<file path="config.mk">
export PLATFORM = ihp-sg13g2
export DESIGN_NAME = prf_wb_buffer
export DESIGN_NICKNAME = d
export VERILOG_FILES = /design/src/rtl/prf_wb_buffer.sv
export SDC_FILE = /design/constraint.sdc
export NUM_CORES = 1
export LEC_CHECK = 0
export ABC_AREA = 1
export BUFFER_PORTS_ARGS = -buffer_cell sg13g2_buf_2
export CAP_MARGIN = 20
export CORE_MARGIN = 24
export CORE_UTILIZATION = 35
export DETAILED_ROUTE_END_ITERATION = 8
export MAX_ROUTING_LAYER = Metal4
export PLACE_DENSITY_LB_ADDON = 0.15
export SETUP_SLACK_MARGIN = 0.2
export SYNTH_ARGS = -nofsm -noshare
export SYNTH_HDL_FRONTEND = slang
export SYNTH_SLANG_ARGS = --single-unit
</file>
<file path="constraint.sdc">
create_clock -name CLK -period 1.9 [get_ports CLK]
set_clock_uncertainty 0.1 [all_clocks]
set_input_delay 0.38 -clock CLK [delete_from_list [all_inputs] [get_ports CLK]]
set_output_delay 0.38 -clock CLK [all_outputs]
set_load 0.01 [all_outputs]
</file>
<file path="src/rtl/prf_wb_buffer.sv">
`default_nettype none
// ============================================================================
//  Module      : prf_wb_buffer
//  Description : Writeback queue for one write requestor. Holds functional
//                unit results in FIFO order while the prf write port is
//                unavailable and presents the oldest entry to the prf.
//                Upstream stalls only when the queue is full.
//  Revision    : 1.0 - initial release
// ============================================================================
module prf_wb_buffer #(
  parameter int DEPTH           = 4,
  parameter int LOG_DEPTH       = 2,
  parameter int LOG_PR_COUNT    = 7,
  parameter int LOG_ROB_ENTRIES = 7
) (
  input  logic                       CLK,
  input  logic                       RST,
  input  logic                       flush,
  input  logic                       in_valid,
  input  logic [31:0]                in_data,
  input  logic [LOG_PR_COUNT-1:0]    in_PR,
  input  logic [LOG_ROB_ENTRIES-1:0] in_ROB_index,
  output logic                       in_ready,
  output logic                       WB_valid,
  output logic [31:0]                WB_data,
  output logic [LOG_PR_COUNT-1:0]    WB_PR,
  output logic [LOG_ROB_ENTRIES-1:0] WB_ROB_index,
  input  logic                       WB_ready,
  output logic [LOG_DEPTH:0]         occupancy
);

  // Pointer increment; pointers carry one extra wrap bit above the index.
  localparam logic [LOG_DEPTH:0] c_PTR_ONE = {{LOG_DEPTH{1'b0}}, 1'b1};

  logic [LOG_DEPTH:0]         r_rd_ptr;
  logic [LOG_DEPTH:0]         r_wr_ptr;

  logic [31:0]                r_data_mem [DEPTH];
  logic [LOG_PR_COUNT-1:0]    r_pr_mem   [DEPTH];
  logic [LOG_ROB_ENTRIES-1:0] r_rob_mem  [DEPTH];

  logic [LOG_DEPTH-1:0]       w_rd_idx;
  logic [LOG_DEPTH-1:0]       w_wr_idx;
  logic                       w_empty;
  logic                       w_full;
  logic                       w_push;
  logic                       w_pop;
  logic                       w_store;

  assign w_rd_idx = r_rd_ptr[LOG_DEPTH-1:0];
  assign w_wr_idx = r_wr_ptr[LOG_DEPTH-1:0];

  // Equal pointers mean empty; same slot with opposite wrap bits means full.
  assign w_empty  = (r_rd_ptr == r_wr_ptr);
  assign w_full   = (r_rd_ptr[LOG_DEPTH-1:0] == r_wr_ptr[LOG_DEPTH-1:0]) &&
                    (r_rd_ptr[LOG_DEPTH] != r_wr_ptr[LOG_DEPTH]);

  // Ready depends on registered state only, so the prf handshake never
  // feeds back combinationally into the functional unit pipeline.
  assign in_ready = !w_full;
  assign WB_valid = !w_empty;

  assign w_push   = in_valid & !w_full;
  assign w_pop    = !w_empty & WB_ready;

  // A push that coincides with flush or reset is dropped, so skip the write.
  assign w_store  = w_push & !flush & !RST;

  assign occupancy = r_wr_ptr - r_rd_ptr;

  // Pointer update: reset beats flush, flush beats push/pop.
  always_ff @(posedge CLK) begin
    if (RST) begin
      r_rd_ptr <= '0;
      r_wr_ptr <= '0;
    end else if (flush) begin
      r_rd_ptr <= '0;
      r_wr_ptr <= '0;
    end else begin
      if (w_push) begin
        r_wr_ptr <= r_wr_ptr + c_PTR_ONE;
      end
      if (w_pop) begin
        r_rd_ptr <= r_rd_ptr + c_PTR_ONE;
      end
    end
  end

  // Entry storage; contents need no reset since the pointers gate visibility.
  always_ff @(posedge CLK) begin
    if (w_store) begin
      r_data_mem[w_wr_idx] <= in_data;
      r_pr_mem[w_wr_idx]   <= in_PR;
      r_rob_mem[w_wr_idx]  <= in_ROB_index;
    end
  end

  // Head presentation; forced to zero when empty so the prf never sees X.
  always_comb begin
    WB_data      = '0;
    WB_PR        = '0;
    WB_ROB_index = '0;
    if (!w_empty) begin
      WB_data      = r_data_mem[w_rd_idx];
      WB_PR        = r_pr_mem[w_rd_idx];
      WB_ROB_index = r_rob_mem[w_rd_idx];
    end
  end

endmodule
`default_nettype wire

</file>
==> flow_summary.json, run 1 <==
{
  "powerDensity_nw_per_um2": 475,
  "die_w_um": 287,
  "n_fill_cell": 3514,
  "cts_made_buffers": 49,
  "gr-total-overflow": 0,
  "io_pins": 102,
  "synth_cells": 1175,
  "ys_types": 24,
  "grt_pass1_wl_um": 65200,
  "clock_latency_ps": 370,
  "layout-drive-gt1-share_pct": 36.0,
  "vias": 8495,
  "fmax_mhz": 557,
  "relSlewSlack_pct": 90.7,
  "tns_ps": 0,
  "gp_congestion": 0.588,
  "finalMaxSlewViolations": 0,
  "drt_iter0_drc": 302,
  "dr.pass1.iters": 4,
  "syn2layout_area_growth_pct": 21.2,
  "cp.required_ps": 1420,
  "clockRootBuffer": "buf_8",
  "gr-usage-all-layers_pct": 9.48,
  "tap_cells": 0,
  "dominantRegCellSynth": "dfrbpq_1",
  "leakagePower_nw": 2120,
  "period_minus_slack_ps": 1790,
  "core-area_um2": 56000,
  "antenna_found_initial": 0,
  "cp-start-kind": "flop",
  "cts_tree": "built",
  "ys_seq_area_share_pct": 47.0,
  "initial_core_util_pct": 35.7,
  "ant_nets": 0,
  "cts_buffer_depth": 3,
  "rows": 62,
  "htree_num_levels": 5,
  "synth_top_area_share_pct": 47.0,
  "die_h_um": 287,
  "cpPeakStageDelay_ps": 260,
  "drt_wl_total_um": 42700,
  "violations": "fanout limit",
  "period_share_pct": 94.4,
  "diodes": 0,
  "worst_ep_arrival_time_ps": 1310,
  "die-area_um2": 82400,
  "netlist_top_cells_area": "dfrbpq_1, nand2_2, nand3_1, buf_16, mux2_1",
  "wl_per_cell_um": 26.4,
  "drc": 0,
  "ys_ff_latch": 192,
  "syn_area_um2": 20000,
  "holdBufCountCts": 0,
  "critPathBufInv": 3,
  "synth_top_area_cell": "dfrbpq_1",
  "crit_path_cell_trace": "buf_8, buf_1, mux2_1, a22oi_1, nor2_1, buf_2",
  "cts.sinks": 192,
  "yosysWarnings": 1,
  "finalSetupViolations": 0,
  "endpoint_kind": "output port",
  "grt_max_degree": 17,
  "status": "complete, but fails checks",
  "avgSynthCellArea_um2": 17.0,
  "min_path_type": "primary input to flop",
  "viasPerCell": 5.26,
  "path_class": "flop to output port",
  "hpwl_um": 32500,
  "crit_family": "buffers and inverters",
  "grt_pass1_vias": 9383,
  "yosysMostFrequentCell": "nand2_2",
  "crit_slowest_cell": "dfrbpq_2",
  "max_cap_violations": 0,
  "worst-path-max-fanout": 8,
  "drv_fanout": 1,
  "layout.nets": 1669,
  "path_clk_slew_ps": 30,
  "vdd_drop_max_mv": 23.0,
  "finalPower_mw": 11.5,
  "io_buffers": 101,
  "synth_commonest_cells": "nand2_2, dfrbpq_1, nand3_1, nand2_1",
  "max_slew.worst_pin.slew_ps": 232,
  "hold_viol_final": 0,
  "rsz0062_at_grt": "yes"
}
[worst paths after layout]
path | start | to | slack (ps) | cells after the start
setup / recovery | flop | WB_PR[6] | 110 | 6
hold / removal | in_data[14] | r_data_mem[0][14] | 100 | 3
setup reg to reg | r_rd_ptr[2] | r_data_mem[0][13] | 300 | 10
hold reg to reg | r_data_mem[2][14] | r_data_mem[2][14] | 190 | 2
[per-stage QoR]
stage	worst slack (ps)	hold slack [ps]	cell area [µm²]	std cells	utilization, %
final	106	99.8	24200	1616	43.3
after global routing	-1.98	69.3	24200	1616	43.3
after CTS	56.1	66.6	23800	1606	42.5
after detailed placement	120	183	21900	1539	39.0
after global placement	196	181	21800	1537	39.0
after floorplan	491	169	21400	1366	-
[layout make-up]
type	instances	area, µm²	area share, %
clock buffers	49	1500	6.21
inverters	56	310	1.28
multi-input cells	831	8540	35.2
flip-flops and latches	192	9420	38.8
tie cells	192	1390	5.75
repair buffers	296	3080	12.7
[cells in the final DEF, fill, tap and decap left out, types with 50 or more instances in the layout]
master / n
inv_1: 55
buf_1: 109
tiehi: 192
nand3_1: 186
nor2_1: 50
buf_2: 143
nand2_2: 321
buf_8: 58
dfrbpq_1: 186
nand2_1: 58
[flip-flops by register name (all words and copies together) (netlist names), named ones only]
signal      flops
r_wr_ptr        3
r_rob_mem      28
r_rd_ptr        3
r_pr_mem       28
r_data_mem    128
[cells by family after synthesis]
| kind of cell | share of synthesized area, % |
|---|---|
| simple gates | 32.8 |
| mux | 4.17 |
| other cells | 0.0363 |
| xor+xnor | 0.508 |
| compound gates | 4.81 |
| flops | 47.0 |
| buf+inv | 10.6 |
[power by group]
group	switching, mW	internal [mW]
combinational	0.638	0.664
clock	1.29	2.50
sequential	0.217	6.20
[worst min-delay path, delay by kind of cell]
kind / cells / cell delay [ps]
buffers and inverters: 1 / 70
and+or+nand+nor: 2 / 90
[repair_timing]
action / CTS / global route
setup buffers: 18 / 10
pin swaps: 14 / 26
setup endpoints to repair: 48 / 159
gates resized for setup: 62 / 60
[routing by layer]
| layer | vias up | routed length, µm | share of wire [%] | track usage, % |
|---|---|---|---|---|
| Metal2 | 3750 | 23200 | 54 | 16.4 |
| Metal3 | 59 | 19000 | 45 | 11.4 |
| Metal5 | - | 0 | 0 | - |
| Metal4 | 0 | 438 | 1.0 | 0.0836 |
| Metal1 | 4686 | - | - | - |
(Power assumes the default switching activity.)
==> run 2, diff against run 1 <==
- ABC_AREA: 1 -> default
- CORE_ASPECT_RATIO: default -> 0.75
==> run 2 against run 1 <==
Net effect: register-to-register slack got worse by 30 ps; synthesized area fell by 20%; critical path depth grew 2; non-clock buffer count down 101; largest power group unchanged; combinational power is 37% lower; sequential power fell by 3%; via count decreased by 38%; clock power decreased by 1%; critical endpoint is now occupancy[2]; wire length is 29% lower; the run still ends with fanout limit unresolved; worst setup slack gained 14 ps.
==> flow_summary.json, run 2 <==
{
  "largest_reg_flops": 128,
  "largest_register": "r_data_mem",
  "rows": 48,
  "cts_made_buffers": 49,
  "cts.sinks": 192,
  "layout.nets": 1007,
  "clkPwrFrac_pct": 34.7,
  "gr-usage-all-layers_pct": 8.08,
  "drt_iter0_drc": 175,
  "fmax_mhz": 562,
  "die_h_um": 234,
  "max_slew.worst_pin.slew_ps": 246,
  "switchingPower_mw": 1.68,
  "hold_viol_final": 0,
  "metal2Wirelength_um": 15500,
  "initial_core_util_pct": 35.8,
  "die-area_um2": 69000,
  "drv_fanout": 1,
  "synth_commonest_cells": "dfrbpq_1, mux2_1, and2_1, mux4_1, buf_8",
  "gp_congestion": 0.625,
  "syn2layout_area_growth_pct": 27.6,
  "die_w_um": 295,
  "dr.pass1.iters": 4,
  "dpl_cell_area_um2": 18300,
  "clock_latency_ps": 370,
  "diodes": 0,
  "ys_seq_area_share_pct": 58.5,
  "gr-total-overflow": 0,
  "io_pins": 102,
  "yosysWarnings": 1,
  "period_share_pct": 93.7,
  "path_class": "flop to output port",
  "endpoint_kind": "output port",
  "powerDensity_nw_per_um2": 525,
  "vias": 5303,
  "grt_pass1_vias": 6257,
  "cts_buffer_depth": 3,
  "top_layer": "Metal4",
  "worst_ep_arrival_time_ps": 1300,
  "drt_wl_total_um": 30400,
  "design_area_um2": 20500,
  "layout_common_cells": "tiehi, mux2_1, dfrbpq_1",
  "cts_tree": "built",
  "seqPwrFrac_pct": 57.7,
  "ys_types": 29,
  "cp.required_ps": 1420,
  "synth_top_area_share_pct": 58.5,
  "synth_cells": 558,
  "avgSynthCellArea_um2": 28.8,
  "io_buffers": 101,
  "n_fill_cell": 2521,
  "intPower_mw": 9.10,
  "finalSetupViolations": 0,
  "worst-path-max-fanout": 2,
  "grt_max_degree": 17,
  "rsz0062_at_grt": "yes",
  "layout_commonest_cell": "tiehi",
  "htree_num_levels": 5,
  "leakagePower_nw": 1670,
  "core-area_um2": 44900,
  "antenna_found_initial": 0,
  "combPwrFrac_pct": 7.6,
  "layout-drive-gt1-share_pct": 22.9,
  "wl_per_cell_um": 31.9,
  "relSlewSlack_pct": 90.2,
  "max_cap_violations": 0,
  "syn_area_um2": 16100,
  "switching_share_pct": 15.6,
  "ys_ff_latch": 192,
  "vdd_drop_max_mv": 6.26,
  "synth_top_area_cell": "dfrbpq_1",
  "finalMaxSlewViolations": 0,
  "period_minus_slack_ps": 1780,
  "cp-start-kind": "flop",
  "grt_pass1_wl_um": 46100,
  "ant_nets": 0,
  "tap_cells": 0,
  "dr_wl_metal3_um": 14800,
  "netlist_top_cells_area": "dfrbpq_1, mux2_1, mux4_1, buf_8, and2_1",
  "dominantRegCellSynth": "dfrbpq_1",
  "hpwl_um": 22800,
  "reg_top3": "r_data_mem: 128 flops, r_pr_mem: 28 flops, r_rob_mem: 28 flops",
  "wl_metal4_um": 128,
  "clockRootBuffer": "buf_8",
  "drc": 0,
  "min_path_type": "primary input to flop",
  "yosysMostFrequentCell": "dfrbpq_1",
  "path_clk_slew_ps": 30,
  "viasPerCell": 5.56,
  "status": "complete, but fails checks",
  "tns_ps": 0,
  "violations": "fanout limit"
}
run 2: path summary, 6_finish.rpt:
check / cells past startpoint / start / endpoint / slack (ps)
max: 8 / r_rd_ptr[2] / occupancy[2] / 120
max reg2reg: 9 / r_rd_ptr[1] / r_data_mem[3][14] / 270
min: 2 / in_data[0] / r_data_mem[3][0] / 120
min reg2reg: 1 / r_data_mem[1][5] / r_data_mem[1][5] / 220
run 2: what timing repair did:
action / CTS / global route
pin swaps: 5 / 5
endpoints found under the hold margin: 0 / 0
resized for setup: 58 / 11
setup endpoints to repair: 50 / 63
setup buffers: 22 / 6
hold buffers: 0 / 0
run 2: layout make-up:
cell class | count | area [µm²] | area share (%)
Multi-Input combinational cell | 321 | 5990 | 29.2
Sequential cell | 192 | 9420 | 45.9
Inverter | 5 | 36.3 | 0.177
Clock buffer | 49 | 1500 | 7.33
Tie cell | 192 | 1390 | 6.79
Timing Repair Buffer | 195 | 2170 | 10.6
run 2: cell families (layout without fill, tap and decap cells):
group	Yosys count	count (layout)	synth area share [%]
and+or+nand+nor	71	71	4.26
muxes	230	230	31.7
xor gates and xnor gates	7	7	0.632
AOI/OAI and AO/OA	13	13	0.734
buffers and inverters	44	249	4.14
other	1	192	0.0452
DFF	192	192	58.5
run 2: per-layer routing:
metal / up-vias / GRT usage (%)
Metal5: - / -
Metal4: 0 / 0
Metal3: 28 / 10.4
Metal2: 2435 / 13.2
Metal1: 2840 / -
run 2: power groups by stage:
stage                     sequential, mW  clock (mW)  combinational, mW
after floorplan                     6.20           0              0.567
after global placement              6.25           0              0.760
after detailed placement            6.27           0              0.767
after CTS                           6.22        3.82              0.826
after global routing                6.25        3.98              0.908
final                               6.21        3.74              0.825
run 2: metrics by stage:
stage	instances	hold slack (ps)	setup WS (ps)	util [%]	power, mW
2_1_floorplan	749	199	323	-	6.77
5_1_grt	954	73.8	0.0154	45.7	11.1
3_3_place_gp	877	208	156	40.9	7.01
3_5_place_dp	877	209	159	40.9	7.03
6_report	954	122	119	45.7	10.8
4_1_cts	948	74.7	99.4	45.5	10.9
run 2: critical path: stages (launching register included):
cell and delay (ps):
dfrbpq_2 190, xor2_1 110, buf_1 90, buf_1 70, buf_1 70, buf_1 70
buf_1 70, xnor2_1 130, buf_2 120
==> run 3, diff against run 2 <==
- ABC_AREA: default -> 1
==> run 3 against run 2 <==
Net effect: the run still ends with fanout limit unresolved; critical path depth shrank 1; sequential power rose by 3.4%; register-to-register slack worse by 40 ps; core utilization down 2.0 points; wire length up 41%; critical path type unchanged; power increased by 7.4%; clock-buffer cell count did not move; largest power group unchanged; worst setup slack worse by 33 ps; worst hold slack worse by 25 ps; maximum frequency down 1.8%.
==> flow_summary.json, run 3 (synthesized netlist as in run 1, its figures left out) <==
{
  "status": "complete, but fails checks",
  "violations": "fanout limit",
  "finalMaxSlewViolations": 0,
  "grt_pass1_vias": 9459,
  "worstReg2RegEnd": "r_rob_mem[1][1]",
  "worst_ep_arrival_time_ps": 1330,
  "hpwl_um": 32500,
  "leakagePower_nw": 2130,
  "grt_pass1_wl_um": 65800,
  "cts_tree": "built",
  "initial_core_util_pct": 35.5,
  "cts.sinks": 192,
  "grt_max_degree": 17,
  "cp-start-kind": "flop",
  "clockRootBuffer": "buf_8",
  "wl_per_cell_um": 26.6,
  "viasPerCell": 5.32,
  "tns_ps": 0,
  "crit_family": "buffers and inverters",
  "worst-path-max-fanout": 5,
  "reg2reg_depth": 12,
  "powerDensity_nw_per_um2": 469,
  "layout_commonest_cell": "nand2_2",
  "max_slew.worst_pin.slew_ps": 271,
  "htree_num_levels": 5,
  "drv_fanout": 1,
  "reg_top3": "r_data_mem: 128 flops, r_pr_mem: 28 flops, r_rob_mem: 28 flops",
  "design_area_um2": 24700,
  "finalSetupViolations": 0,
  "die-area_um2": 82600,
  "cts_buffer_depth": 3,
  "crit_path_cell_trace": "buf_1, buf_8, buf_8, mux2_1, a22oi_1, nor2_2, buf_2",
  "path_clk_slew_ps": 30,
  "layout-drive-gt1-share_pct": 38.1,
  "vias": 8566,
  "syn2layout_area_growth_pct": 23.3,
  "largest_register": "r_data_mem",
  "rsz0062_at_grt": "yes",
  "hold_viol_final": 0,
  "critPathBufInv": 4,
  "cts_made_buffers": 49,
  "cpPeakStageDelay_ps": 260,
  "crit_slowest_cell": "dfrbpq_2",
  "worstReg2RegStart": "r_rd_ptr[1]",
  "ant_nets": 0,
  "layout_common_cells": "nand2_2, tiehi, nand3_1",
  "rows": 54,
  "hold_start": "in_data[31]",
  "dpl_cell_area_um2": 21800,
  "final_util_pct": 43.8,
  "tap_cells": 0,
  "worst_slack_ps": 86.9,
  "finalPower_mw": 11.6,
  "relSlewSlack_pct": 89.2,
  "fmax_mhz": 552,
  "die_h_um": 255,
  "antenna_found_initial": 0,
  "layout.nets": 1664,
  "gr-total-overflow": 0,
  "dp_slack_ps": 150,
  "n_fill_cell": 3523,
  "clock_latency_ps": 370,
  "cp.required_ps": 1420,
  "hold_path_depth": 3,
  "max_cap_violations": 0,
  "dp.cells": 1527,
  "gr-usage-all-layers_pct": 9.43,
  "io_buffers": 101,
  "path_class": "flop to output port",
  "min_path_type": "primary input to flop",
  "core-area_um2": 56300,
  "period_share_pct": 95.4,
  "stdcell_count": 1611,
  "drt_wl_total_um": 42900,
  "holdWs_ps": 97.5,
  "die_w_um": 324,
  "diodes": 0,
  "drc": 0,
  "largest_reg_flops": 128,
  "vdd_drop_max_mv": 7.54,
  "gp_congestion": 0.615,
  "io_pins": 102,
  "whs_endpoint": "r_data_mem[3][31]",
  "drt_iter0_drc": 346,
  "reg2reg_slack_ps": 230,
  "dr.pass1.iters": 4,
  "cpMostUsedCell": "buf_8",
  "endpoint_kind": "output port",
  "period_minus_slack_ps": 1810
}
run 3: what timing repair did:
item	CTS	global route
endpoints found under the hold margin	0	0
cloned	0	0
setup buffers	26	9
setup endpoints to repair	53	192
hold buffers	0	0
gates resized for setup	112	70
pin swaps	16	24
run 3: power breakdown:
group / switching, mW / internal [mW]
Combinational: 0.655 / 0.716
Sequential: 0.220 / 6.20
Clock: 1.29 / 2.50
run 3: worst max-delay path by stage:
stage                startpoint                end  slack, ps  cells past startpoint
detailed placement  r_wr_ptr[0]        WB_data[28]        150                      7
CTS                        flop    WB_ROB_index[6]         50                      6
global route               flop        WB_data[22]        -10                      7
global placement            RST  r_data_mem[3][20]        190                      9
finish                     flop           WB_PR[3]         90                      7
floorplan           r_wr_ptr[1]           WB_PR[0]        490                      7
run 3: area by class of cell:
| cell class | count | area [µm²] | area share, % |
|---|---|---|---|
| sequential | 192 | 9420 | 38.2 |
| tie | 192 | 1390 | 5.65 |
| inverter | 56 | 325 | 1.32 |
| timing repair buffer | 291 | 3470 | 14.1 |
| clock buffer | 49 | 1500 | 6.10 |
| multi-input combinational | 831 | 8560 | 34.7 |
run 3: per-layer routing:
| layer | vias to the layer above | track usage, % | wire, µm |
|---|---|---|---|
| Metal5 | - | - | 0 |
| Metal4 | 0 | 0.0308 | 519 |
| Metal3 | 85 | 11.6 | 19800 |
| Metal2 | 3813 | 16.1 | 22600 |
| Metal1 | 4668 | - | - |
run 3: worst reg2reg max path: stages, from the launching register on:
cell,delay (ps)
dfrbpq_2,190
xnor2_1,130
buf_1,90
buf_1,60
buf_2,90
buf_8,80
nand3_1,50
buf_4,110
nand4_1,210
buf_4,180
buf_2,160
nand2_1,60
nand2_1,50
